`config.mk`:
```
export PLATFORM = ihp-sg13g2
export DESIGN_NAME = fetch_run_controller
export DESIGN_NICKNAME = d
export VERILOG_FILES = /design/src/rtl/fetch_run_controller.sv
export SDC_FILE = /design/constraint.sdc
export NUM_CORES = 1
export LEC_CHECK = 0
export ABC_AREA = 0
export ABC_CLOCK_PERIOD_IN_PS = 2200
export BUFFER_PORTS_ARGS = -buffer_cell sg13g2_buf_1
export CAP_MARGIN = 20
export CORE_AREA = 22 22 209 259
export CTS_CLUSTER_SIZE = 4
export DETAILED_ROUTE_END_ITERATION = 6
export DIE_AREA = 0 0 231 281
export SLEW_MARGIN = 15
export SYNTH_ARGS = -nofsm -noshare
export SYNTH_HDL_FRONTEND = slang
export SYNTH_SLANG_ARGS = --single-unit
```
`constraint.sdc`:
```
create_clock -name i_clk -period 2.2 [get_ports i_clk]
set_input_delay 0.44 -clock i_clk [delete_from_list [all_inputs] [get_ports i_clk]]
set_output_delay 0.44 -clock i_clk [all_outputs]
set_load 0.02 [all_outputs]
```
`src/rtl/fetch_run_controller.sv`:
```
// rtl/fetch_run_controller.sv - byte-stream program loader and PC run/step sequencer for the fetch stage
// Loads program words from the debug UART, then drives PC clear/enable in continuous or single-step mode until HALT.
module fetch_run_controller #(
    parameter int NB_INSTRUC        = 32,
    parameter int NB_BYTE           = 8,
    parameter int RAM_DEPTH_PROGRAM = 2048,
    parameter int NB_MEM_ADDR       = 11
) (
    input  logic                   i_clk,
    input  logic                   i_rst,
    input  logic [NB_BYTE-1:0]     i_rx_data,
    input  logic                   i_rx_valid,
    input  logic                   i_halt,
    output logic                   o_mem_wr_en,
    output logic [NB_MEM_ADDR-1:0] o_mem_wr_addr,
    output logic [NB_INSTRUC-1:0]  o_mem_wr_data,
    output logic                   o_pc_clear,
    output logic                   o_pc_enable,
    output logic [NB_MEM_ADDR:0]   o_loaded_count,
    output logic [2:0]             o_state,
    output logic                   o_done,
    output logic                   o_error
);

    localparam int NB_CNT         = NB_MEM_ADDR + 1;
    localparam int NB_LEN         = 2 * NB_BYTE;
    localparam int BYTES_PER_WORD = NB_INSTRUC / NB_BYTE;
    localparam int NB_BIDX        = $clog2(BYTES_PER_WORD);
    localparam int NB_SHIFT       = NB_INSTRUC - NB_BYTE;

    localparam logic [NB_BIDX-1:0] LAST_BYTE = NB_BIDX'(BYTES_PER_WORD - 1);
    localparam logic [NB_LEN-1:0]  MAX_WORDS = NB_LEN'(RAM_DEPTH_PROGRAM);

    localparam logic [NB_BYTE-1:0] CMD_LOAD  = NB_BYTE'(8'h4C);
    localparam logic [NB_BYTE-1:0] CMD_CONT  = NB_BYTE'(8'h43);
    localparam logic [NB_BYTE-1:0] CMD_STEP  = NB_BYTE'(8'h53);
    localparam logic [NB_BYTE-1:0] CMD_NEXT  = NB_BYTE'(8'h4E);
    localparam logic [NB_BYTE-1:0] CMD_HALT  = NB_BYTE'(8'h48);
    localparam logic [NB_BYTE-1:0] CMD_RESET = NB_BYTE'(8'h52);

    typedef enum logic [2:0] {
        ST_IDLE   = 3'd0,
        ST_CNT_HI = 3'd1,
        ST_CNT_LO = 3'd2,
        ST_LOAD   = 3'd3,
        ST_RUN    = 3'd4,
        ST_STEP   = 3'd5,
        ST_DONE   = 3'd6
    } state_t;

    state_t                r_state;
    logic [NB_BYTE-1:0]    r_cnt_hi;
    logic [NB_CNT-1:0]     r_word_total;
    logic [NB_CNT-1:0]     r_word_idx;
    logic [NB_BIDX-1:0]    r_byte_idx;
    logic [NB_SHIFT-1:0]   r_shift;
    logic                  r_wr_en;
    logic [NB_MEM_ADDR-1:0] r_wr_addr;
    logic [NB_INSTRUC-1:0] r_wr_data;
    logic                  r_pc_clear;
    logic                  r_pc_enable;
    logic [NB_CNT-1:0]     r_loaded_count;
    logic                  r_error;

    state_t                w_state_nxt;
    logic [NB_BYTE-1:0]    w_cnt_hi_nxt;
    logic [NB_CNT-1:0]     w_word_total_nxt;
    logic [NB_CNT-1:0]     w_word_idx_nxt;
    logic [NB_BIDX-1:0]    w_byte_idx_nxt;
    logic [NB_SHIFT-1:0]   w_shift_nxt;
    logic                  w_wr_en_nxt;
    logic [NB_MEM_ADDR-1:0] w_wr_addr_nxt;
    logic [NB_INSTRUC-1:0] w_wr_data_nxt;
    logic                  w_pc_clear_nxt;
    logic                  w_pc_enable_nxt;
    logic [NB_CNT-1:0]     w_loaded_count_nxt;
    logic                  w_error_nxt;

    logic [NB_LEN-1:0]     w_count;
    logic [NB_CNT-1:0]     w_word_idx_inc;
    logic                  w_stop;

    assign w_count        = {r_cnt_hi, i_rx_data};
    assign w_word_idx_inc = r_word_idx + NB_CNT'(1);
    // A pipeline HALT and a host 'H' byte end RUN/STEP identically
    assign w_stop         = i_halt || (i_rx_valid && (i_rx_data == CMD_HALT));

    always_comb begin
        w_state_nxt        = r_state;
        w_cnt_hi_nxt       = r_cnt_hi;
        w_word_total_nxt   = r_word_total;
        w_word_idx_nxt     = r_word_idx;
        w_byte_idx_nxt     = r_byte_idx;
        w_shift_nxt        = r_shift;
        w_wr_en_nxt        = 1'b0;
        w_wr_addr_nxt      = r_wr_addr;
        w_wr_data_nxt      = r_wr_data;
        w_pc_clear_nxt     = 1'b0;
        w_pc_enable_nxt    = 1'b0;
        w_loaded_count_nxt = r_loaded_count;
        w_error_nxt        = r_error;

        case (r_state)
            ST_IDLE: begin
                if (i_rx_valid) begin
                    if (i_rx_data == CMD_LOAD) begin
                        // Memory is about to be overwritten, so the old count no longer describes it
                        w_state_nxt        = ST_CNT_HI;
                        w_error_nxt        = 1'b0;
                        w_loaded_count_nxt = '0;
                        w_word_idx_nxt     = '0;
                        w_byte_idx_nxt     = '0;
                    end else if ((i_rx_data == CMD_CONT) && (r_loaded_count != '0)) begin
                        w_state_nxt    = ST_RUN;
                        w_pc_clear_nxt = 1'b1;
                    end else if ((i_rx_data == CMD_STEP) && (r_loaded_count != '0)) begin
                        w_state_nxt    = ST_STEP;
                        w_pc_clear_nxt = 1'b1;
                    end
                end
            end
            ST_CNT_HI: begin
                if (i_rx_valid) begin
                    w_cnt_hi_nxt = i_rx_data;
                    w_state_nxt  = ST_CNT_LO;
                end
            end
            ST_CNT_LO: begin
                if (i_rx_valid) begin
                    if (w_count == '0) begin
                        w_state_nxt = ST_IDLE;
                    end else if (w_count > MAX_WORDS) begin
                        w_state_nxt = ST_IDLE;
                        w_error_nxt = 1'b1;
                    end else begin
                        w_word_total_nxt = w_count[NB_CNT-1:0];
                        w_state_nxt      = ST_LOAD;
                    end
                end
            end
            ST_LOAD: begin
                if (i_rx_valid) begin
                    if (r_byte_idx == LAST_BYTE) begin
                        w_wr_en_nxt    = 1'b1;
                        w_wr_addr_nxt  = r_word_idx[NB_MEM_ADDR-1:0];
                        w_wr_data_nxt  = {r_shift, i_rx_data};
                        w_byte_idx_nxt = '0;
                        w_word_idx_nxt = w_word_idx_inc;
                        if (w_word_idx_inc == r_word_total) begin
                            w_loaded_count_nxt = r_word_total;
                            w_state_nxt        = ST_IDLE;
                        end
                    end else begin
                        w_shift_nxt    = {r_shift[NB_SHIFT-NB_BYTE-1:0], i_rx_data};
                        w_byte_idx_nxt = r_byte_idx + NB_BIDX'(1);
                    end
                end
            end
            ST_RUN: begin
                if (w_stop) begin
                    w_state_nxt = ST_DONE;
                end else begin
                    w_pc_enable_nxt = 1'b1;
                end
            end
            ST_STEP: begin
                // Halt has priority over a coincident 'N': no enable pulse is issued
                if (w_stop) begin
                    w_state_nxt = ST_DONE;
                end else if (i_rx_valid && (i_rx_data == CMD_NEXT)) begin
                    w_pc_enable_nxt = 1'b1;
                end
            end
            ST_DONE: begin
                if (i_rx_valid && (i_rx_data == CMD_RESET)) begin
                    w_state_nxt = ST_IDLE;
                end
            end
            default: begin
                w_state_nxt = ST_IDLE;
            end
        endcase
    end

    always_ff @(posedge i_clk or negedge i_rst) begin
        if (!i_rst) begin
            r_state        <= ST_IDLE;
            r_cnt_hi       <= '0;
            r_word_total   <= '0;
            r_word_idx     <= '0;
            r_byte_idx     <= '0;
            r_shift        <= '0;
            r_wr_en        <= 1'b0;
            r_wr_addr      <= '0;
            r_wr_data      <= '0;
            r_pc_clear     <= 1'b0;
            r_pc_enable    <= 1'b0;
            r_loaded_count <= '0;
            r_error        <= 1'b0;
        end else begin
            r_state        <= w_state_nxt;
            r_cnt_hi       <= w_cnt_hi_nxt;
            r_word_total   <= w_word_total_nxt;
            r_word_idx     <= w_word_idx_nxt;
            r_byte_idx     <= w_byte_idx_nxt;
            r_shift        <= w_shift_nxt;
            r_wr_en        <= w_wr_en_nxt;
            r_wr_addr      <= w_wr_addr_nxt;
            r_wr_data      <= w_wr_data_nxt;
            r_pc_clear     <= w_pc_clear_nxt;
            r_pc_enable    <= w_pc_enable_nxt;
            r_loaded_count <= w_loaded_count_nxt;
            r_error        <= w_error_nxt;
        end
    end

    assign o_mem_wr_en    = r_wr_en;
    assign o_mem_wr_addr  = r_wr_addr;
    assign o_mem_wr_data  = r_wr_data;
    assign o_pc_clear     = r_pc_clear;
    assign o_pc_enable    = r_pc_enable;
    assign o_loaded_count = r_loaded_count;
    assign o_state        = r_state;
    assign o_done         = (r_state == ST_DONE);
    assign o_error        = r_error;

endmodule

```
==> metrics, run 1 <==
Hold Slack ~0.28 ns; Hold-fix buffers, CTS 0; Required @ worst endpoint ~2.5 ns; Routed Antenna Nets 0; switching fraction of total power between 20% and 30%; Final setup viols 0; dominant synthesized flop cell dfrbpq_1; Peak VDD IR 0.006370 V; CTS resizes 0; Boundary Pins 75; area grow syn2layout 17.81%; CTS clk-pin slew, worst paths around 0.020 ns; drt total wl between 20000 and 25000 um; Setup Skew ~0.011 ns; # rows 62; CP max FO 7; Vias/cell approximately 6.3; hold path cells 2; GP Congestion 0.5092; RSZ-0062 raised after global routing false; Lkg Pwr about 2000 nW; commonest non-fill, non-tap cell in the layout buf_1; syn_nets roughly 500; CTS tree done; synth unique cells 34; post-synth top area cell dfrbpq_1; Die ar. 0.06491 mm2; cells on worst reg2reg path 8; via count between 3000 and 4000; Yosys warning total 1; Total Neg Setup Slack 0 ns; H-tree depth 5; Hold Crit Class flop to flop; CTS Buffer Depth 3; Mapped Cells around 490; WL per Instance 32.53 um; Area contributors post-synth dfrbpq_1, mux2_1, buf_8, o21ai_1, nand2_1; Reg power frac 49.8%; crit end category flop; max-fanout violation count 1; # Taps 0; fin crit period roughly 1.9 ns; hpwl dp ~16000 um; Final Slew Violations 0; initial antenna violation count 0; share of cells above drive strength 1 between 10% and 20%; core footprint 0.04376 mm2; Initial Utilization 23.67%; slew margin rel. between 80% and 90%; startpoint types flop; DRC Markers 0; clock latency on the worst-skew pair about 0.37 ns; Synth top area share between 50% and 60%; synthesized area 0.01036 mm2; Max Fclk about 0.53 GHz; root buffer cell buf_8; first-pass GRT wire length 30930 um; Iteration-0 DRC Markers roughly 190; # diodes 0; Post-CTS Repair Setup Buffers 0; critical path type flop to flop; Synth Area per Inst ~21 um2; most frequent cells in the layout buf_1, dfrbpq_1, mux2_1, nand2_1, buf_8; sequential fraction of the synthesis area between 50% and 60%; placed instance area 0.01066 mm2; final hold vios 0; aggregate global-route resource usage under 10%; TritonRoute pass-1 iters 4; CTS buffer count around 50; Final period util 86.30%; design area 0.01220 mm2; vias in the first global route 4107; Crit path arrival time about 2.1 ns; outcome finished, violations left; Slew @ Worst Pin between 0.4 and 0.5 ns; DIE HEIGHT 281 um; total grt overflow 0; Pwr Density around 740 mW/mm2; die width around 230 um; IO buf count 74; max_cap viols 0; Nets 636; largest net degree at the start of global routing 17; Num Clock Sinks 120; FF+latch count, synth 120; Final Util between 20% and 30%; sw power around 2 mW; Internal Power ~6.9 mW; failing checks max-fanout violations; Logic pwr share 16.6%; Clk pwr share between 30% and 40%
## logic make-up after synthesis
family                    share of synthesized area [%]
buffers and inverters                             7.024
and+or+nand+nor                                   12.79
AOI/OAI and AO/OA                                 7.005
xor gates and xnor gates                          1.682
muxes                                             14.75
DFF                                               56.75
## cell usage after synthesis, types with 7 or more instances
cell type	number
dfrbpq_1	120
mux2_1	82
nand2_1	33
nor2_1	32
o21ai_1	30
a21o_1	17
a21oi_1	15
buf_2	14
buf_8	14
nand3_1	14
inv_1	11
nor3_1	11
buf_1	9
nand4_1	9
nor4_1	9
buf_4	8
nand2b_1	7
xnor2_1	7
## final cells by class
cell class | instances | area (um2)
sequential | 120 | 5879
multi-input combinational | 311 | 3752
clock buffer | 49 | 1504
fill | 2903 | 31560
timing repair buffer | 127 | 936.2
clock inverter | 8 | 43.55
inverter | 15 | 88.91
## sequential cells by signal, summed over array words and instances, names as in the netlist, 2 cells and up
| name | flops |
|---|---|
| r_byte_idx | 2 |
| r_cnt_hi | 8 |
| r_word_idx | 12 |
| r_shift | 24 |
| o_mem_wr_data | 32 |
| o_state | 3 |
| o_loaded_count | 12 |
| r_word_total | 12 |
| o_mem_wr_addr | 11 |
## path summary, 6_finish.rpt
check	from	end	slack (ns)
setup / recovery	r_word_idx[5]	o_loaded_count[3]	0.30
hold / removal	o_mem_wr_addr[4]	o_mem_wr_addr[4]	0.28
setup reg to reg	r_word_idx[5]	o_loaded_count[3]	0.30
hold reg to reg	o_mem_wr_addr[4]	o_mem_wr_addr[4]	0.28
max in group asynchronous	i_rst	o_mem_wr_data[7]	1.26
min in group asynchronous	i_rst	r_shift[13]	0.43
## per-layer routing
metal | vias up | routed length [um] | track usage [%]
Metal1 | 2091 | - | -
Metal4 | 0 | 321 | 0
Metal3 | 62 | 8495 | 6.247
Metal2 | 1818 | 11680 | 11.37
Metal5 | - | 0 | 0
## critical path, stage by stage, from the launching register on
cell and delay (ns):
dfrbpq_1 0.25, and4_1 0.27, nand3_1 0.29, and3_1 0.17, nor4_1 0.17, and4_2 0.28
buf_1 0.17, nor2_1 0.07, a21o_1 0.11
## stage by stage
step	cells	setup WS (ns)	power (mW)
after CTS	630	0.2938	9.058
after global routing	630	0.1772	9.381
final	630	0.3013	8.973
after floorplan	491	0.6047	5.491
after global placement	573	0.3797	6.020
after detailed placement	573	0.3362	6.034
## power groups by stage
stage	clock network, mW	registers, mW	logic [mW]
after floorplan	0	4.52	0.968
after global placement	0	4.50	1.52
after detailed placement	0	4.50	1.53
after CTS	3.04	4.49	1.53
after global routing	3.16	4.56	1.66
final	3.02	4.47	1.49
Power figures use the tool's default switching activity.
==> inputs of run 2 (changes only) <==
--- a/config.mk
+++ b/config.mk
@@ -9,10 +9,13 @@
 export ABC_CLOCK_PERIOD_IN_PS = 2200
 export BUFFER_PORTS_ARGS = -buffer_cell sg13g2_buf_1
 export CAP_MARGIN = 20
+export CELL_PAD_IN_SITES_DETAIL_PLACEMENT = 2
+export CELL_PAD_IN_SITES_GLOBAL_PLACEMENT = 2
 export CORE_AREA = 22 22 209 259
 export CTS_CLUSTER_SIZE = 4
 export DETAILED_ROUTE_END_ITERATION = 6
 export DIE_AREA = 0 0 231 281
+export PLACE_DENSITY_LB_ADDON = 0.1
 export SLEW_MARGIN = 15
 export SYNTH_ARGS = -nofsm -noshare
 export SYNTH_HDL_FRONTEND = slang
==> metrics, run 2 (synthesis gave the netlist of run 1 again) <==
placed cell count 580 (+1.2%); # rows 62 (unchanged); core footprint 0.04376 mm2 (unchanged); total grt overflow 0 (unchanged); cells on worst reg2reg path 9 (+1); initial antenna violation count 0 (unchanged); Die ar. 0.06491 mm2 (unchanged); Routed Antenna Nets 0 (unchanged); Crit path arrival time 2.10 ns (-0.04 ns); Post-CTS Repair Setup Buffers 0 (unchanged); Vias/cell 6.344 (+0.64%); design area 0.01226 mm2 (+0.45%); Hold-fix buffers, CTS 0 (unchanged); Iteration-0 DRC Markers 153 (-18%); Max Fclk 0.5390 GHz (+2.3%); placed instance area 0.01071 mm2 (+0.51%); hold path start o_mem_wr_addr[3]; hpwl dp 18330 um (+16%); Cell Chain, Critical Path and3_1, buf_1, nand4_1, a221oi_1, a21oi_1, and4_2, buf_2, nor2_1, a21o_1; DRC Markers 0 (unchanged); CTS clk-pin slew, worst paths 0.02 ns (about the same); Lkg Pwr 2031 nW (-1.1%); Pwr Density 736.8 mW/mm2 (+0.21%); CTS resizes 0 (unchanged); aggregate global-route resource usage 5.015% (+0.75 points); Nets 643 (+1.1%); max incr delay on CP 0.35 ns (+0.06 ns); CP max FO 8 (+1); RSZ-0062 raised after global routing false; Final Util 28.01% (+0.12 points); # diodes 0 (unchanged); hold path cells 2 (unchanged); CTS tree done; Hold Crit Class flop to flop; crit end category flop; max_cap viols 0 (unchanged); Final Slew Violations 0 (unchanged); CTS Buffer Depth 3 (unchanged); Peak VDD IR 0.01130 V (+77%); vias in the first global route 4611 (+12%); die width 231 um (unchanged); max-fanout violation count 1 (unchanged); drt total wl 24090 um (+18%); H-tree depth 5 (unchanged); outcome finished, violations left; TritonRoute pass-1 iters 4 (unchanged); failing checks max-fanout violations; Worst path slowest cell a221oi_1; Final period util 84.33% (-2.0 points); Worst Hold End o_mem_wr_addr[3]; share of cells above drive strength 1 10.68% (+0.20 points); Final setup viols 0 (unchanged); via count 4041 (+1.8%); root buffer cell buf_8; clock latency on the worst-skew pair 0.37 ns (about the same); register-to-register setup slack 0.34 ns (+0.04 ns); DIE HEIGHT 281 um (unchanged); non-filler instance count after layout 637 (+1.1%); fin crit period 1.855 ns (-0.04334 ns); first-pass GRT wire length 36260 um (+17%); largest net degree at the start of global routing 17 (unchanged); Initial Utilization 23.67% (unchanged); Overall Power 9.031 mW (+0.66%); reg2reg end o_loaded_count[11]; critical path type flop to flop; Setup Skew 0.01201 ns (+0.0005837 ns); Boundary Pins 75 (unchanged); WL per Instance 37.81 um (+16%); GP Congestion 0.5122 (+0.59%); slew margin rel. 81.48% (+0.36 points); Total Neg Setup Slack 0 ns (unchanged); # Taps 0 (unchanged); Slew @ Worst Pin 0.4642 ns (-0.009140 ns); final hold vios 0 (unchanged); Required @ worst endpoint 2.44 ns (about the same); Num Clock Sinks 120 (unchanged); IO buf count 74 (unchanged); most frequent cells in the layout buf_1, dfrbpq_1, mux2_1, nand2_1, buf_8; CTS buffer count 49 (unchanged); startpoint types flop; RR Startpoint r_word_idx[0]; max reg flops 32 (unchanged); area grow syn2layout 18.34%; commonest non-fill, non-tap cell in the layout buf_1
## run 2: worst max path at each step
stage,slack (ns),cells past startpoint,to,start
after CTS,0.31,9,o_loaded_count[11],r_word_idx[0]
after floorplan,0.60,8,r_word_total[4],i_rx_data[6]
after global placement,0.23,8,r_word_total[6],i_rx_data[6]
final,0.34,9,o_loaded_count[11],r_word_idx[0]
after detailed placement,0.24,8,r_word_total[3],i_rx_data[6]
after global routing,0.18,9,o_loaded_count[10],r_word_idx[0]
## run 2: through the flow
step	setup slack, ns	hold slack (ns)
floorplan	0.6047	0.2776
global route	0.1838	0.2821
finish	0.3447	0.2803
detailed placement	0.2366	0.2798
CTS	0.3126	0.2846
global placement	0.2326	0.2752
## run 2: layout make-up
| cell class | count | area [um2] |
|---|---|---|
| Fill cell | 3010 | 31500 |
| Clock inverter | 8 | 43.55 |
| Timing Repair Buffer | 134 | 990.7 |
| Sequential cell | 120 | 5879 |
| Inverter | 15 | 88.91 |
| Clock buffer | 49 | 1504 |
| Multi-Input combinational cell | 311 | 3752 |
## run 2: metal layers
| layer | wire length, um | share of wire, % | up-vias | GRT usage (%) |
|---|---|---|---|---|
| Metal5 | 0 | 0 | - | 0 |
| Metal4 | 240 | 1.0 | 0 | 0 |
| Metal3 | 10550 | 44 | 21 | 7.829 |
| Metal2 | 13300 | 55 | 1914 | 12.76 |
| Metal1 | - | - | 2106 | - |
## run 2: power breakdown
| part | switching (mW) | internal [mW] | total [mW] |
|---|---|---|---|
| Clock | 0.861 | 2.16 | 3.02 |
| Sequential | 0.432 | 4.06 | 4.49 |
| Combinational | 0.787 | 0.726 | 1.51 |
| Total | 2.08 | 6.95 | 9.03 |
## run 2: worst max-delay path, delay by kind of cell, from the launching register on
family | cells | cell delay (ns)
AO/OA/AOI/OAI | 3 | 0.52
buffers and inverters | 2 | 0.28
flip-flops | 1 | 0.23
AND/OR/NAND/NOR | 4 | 0.72
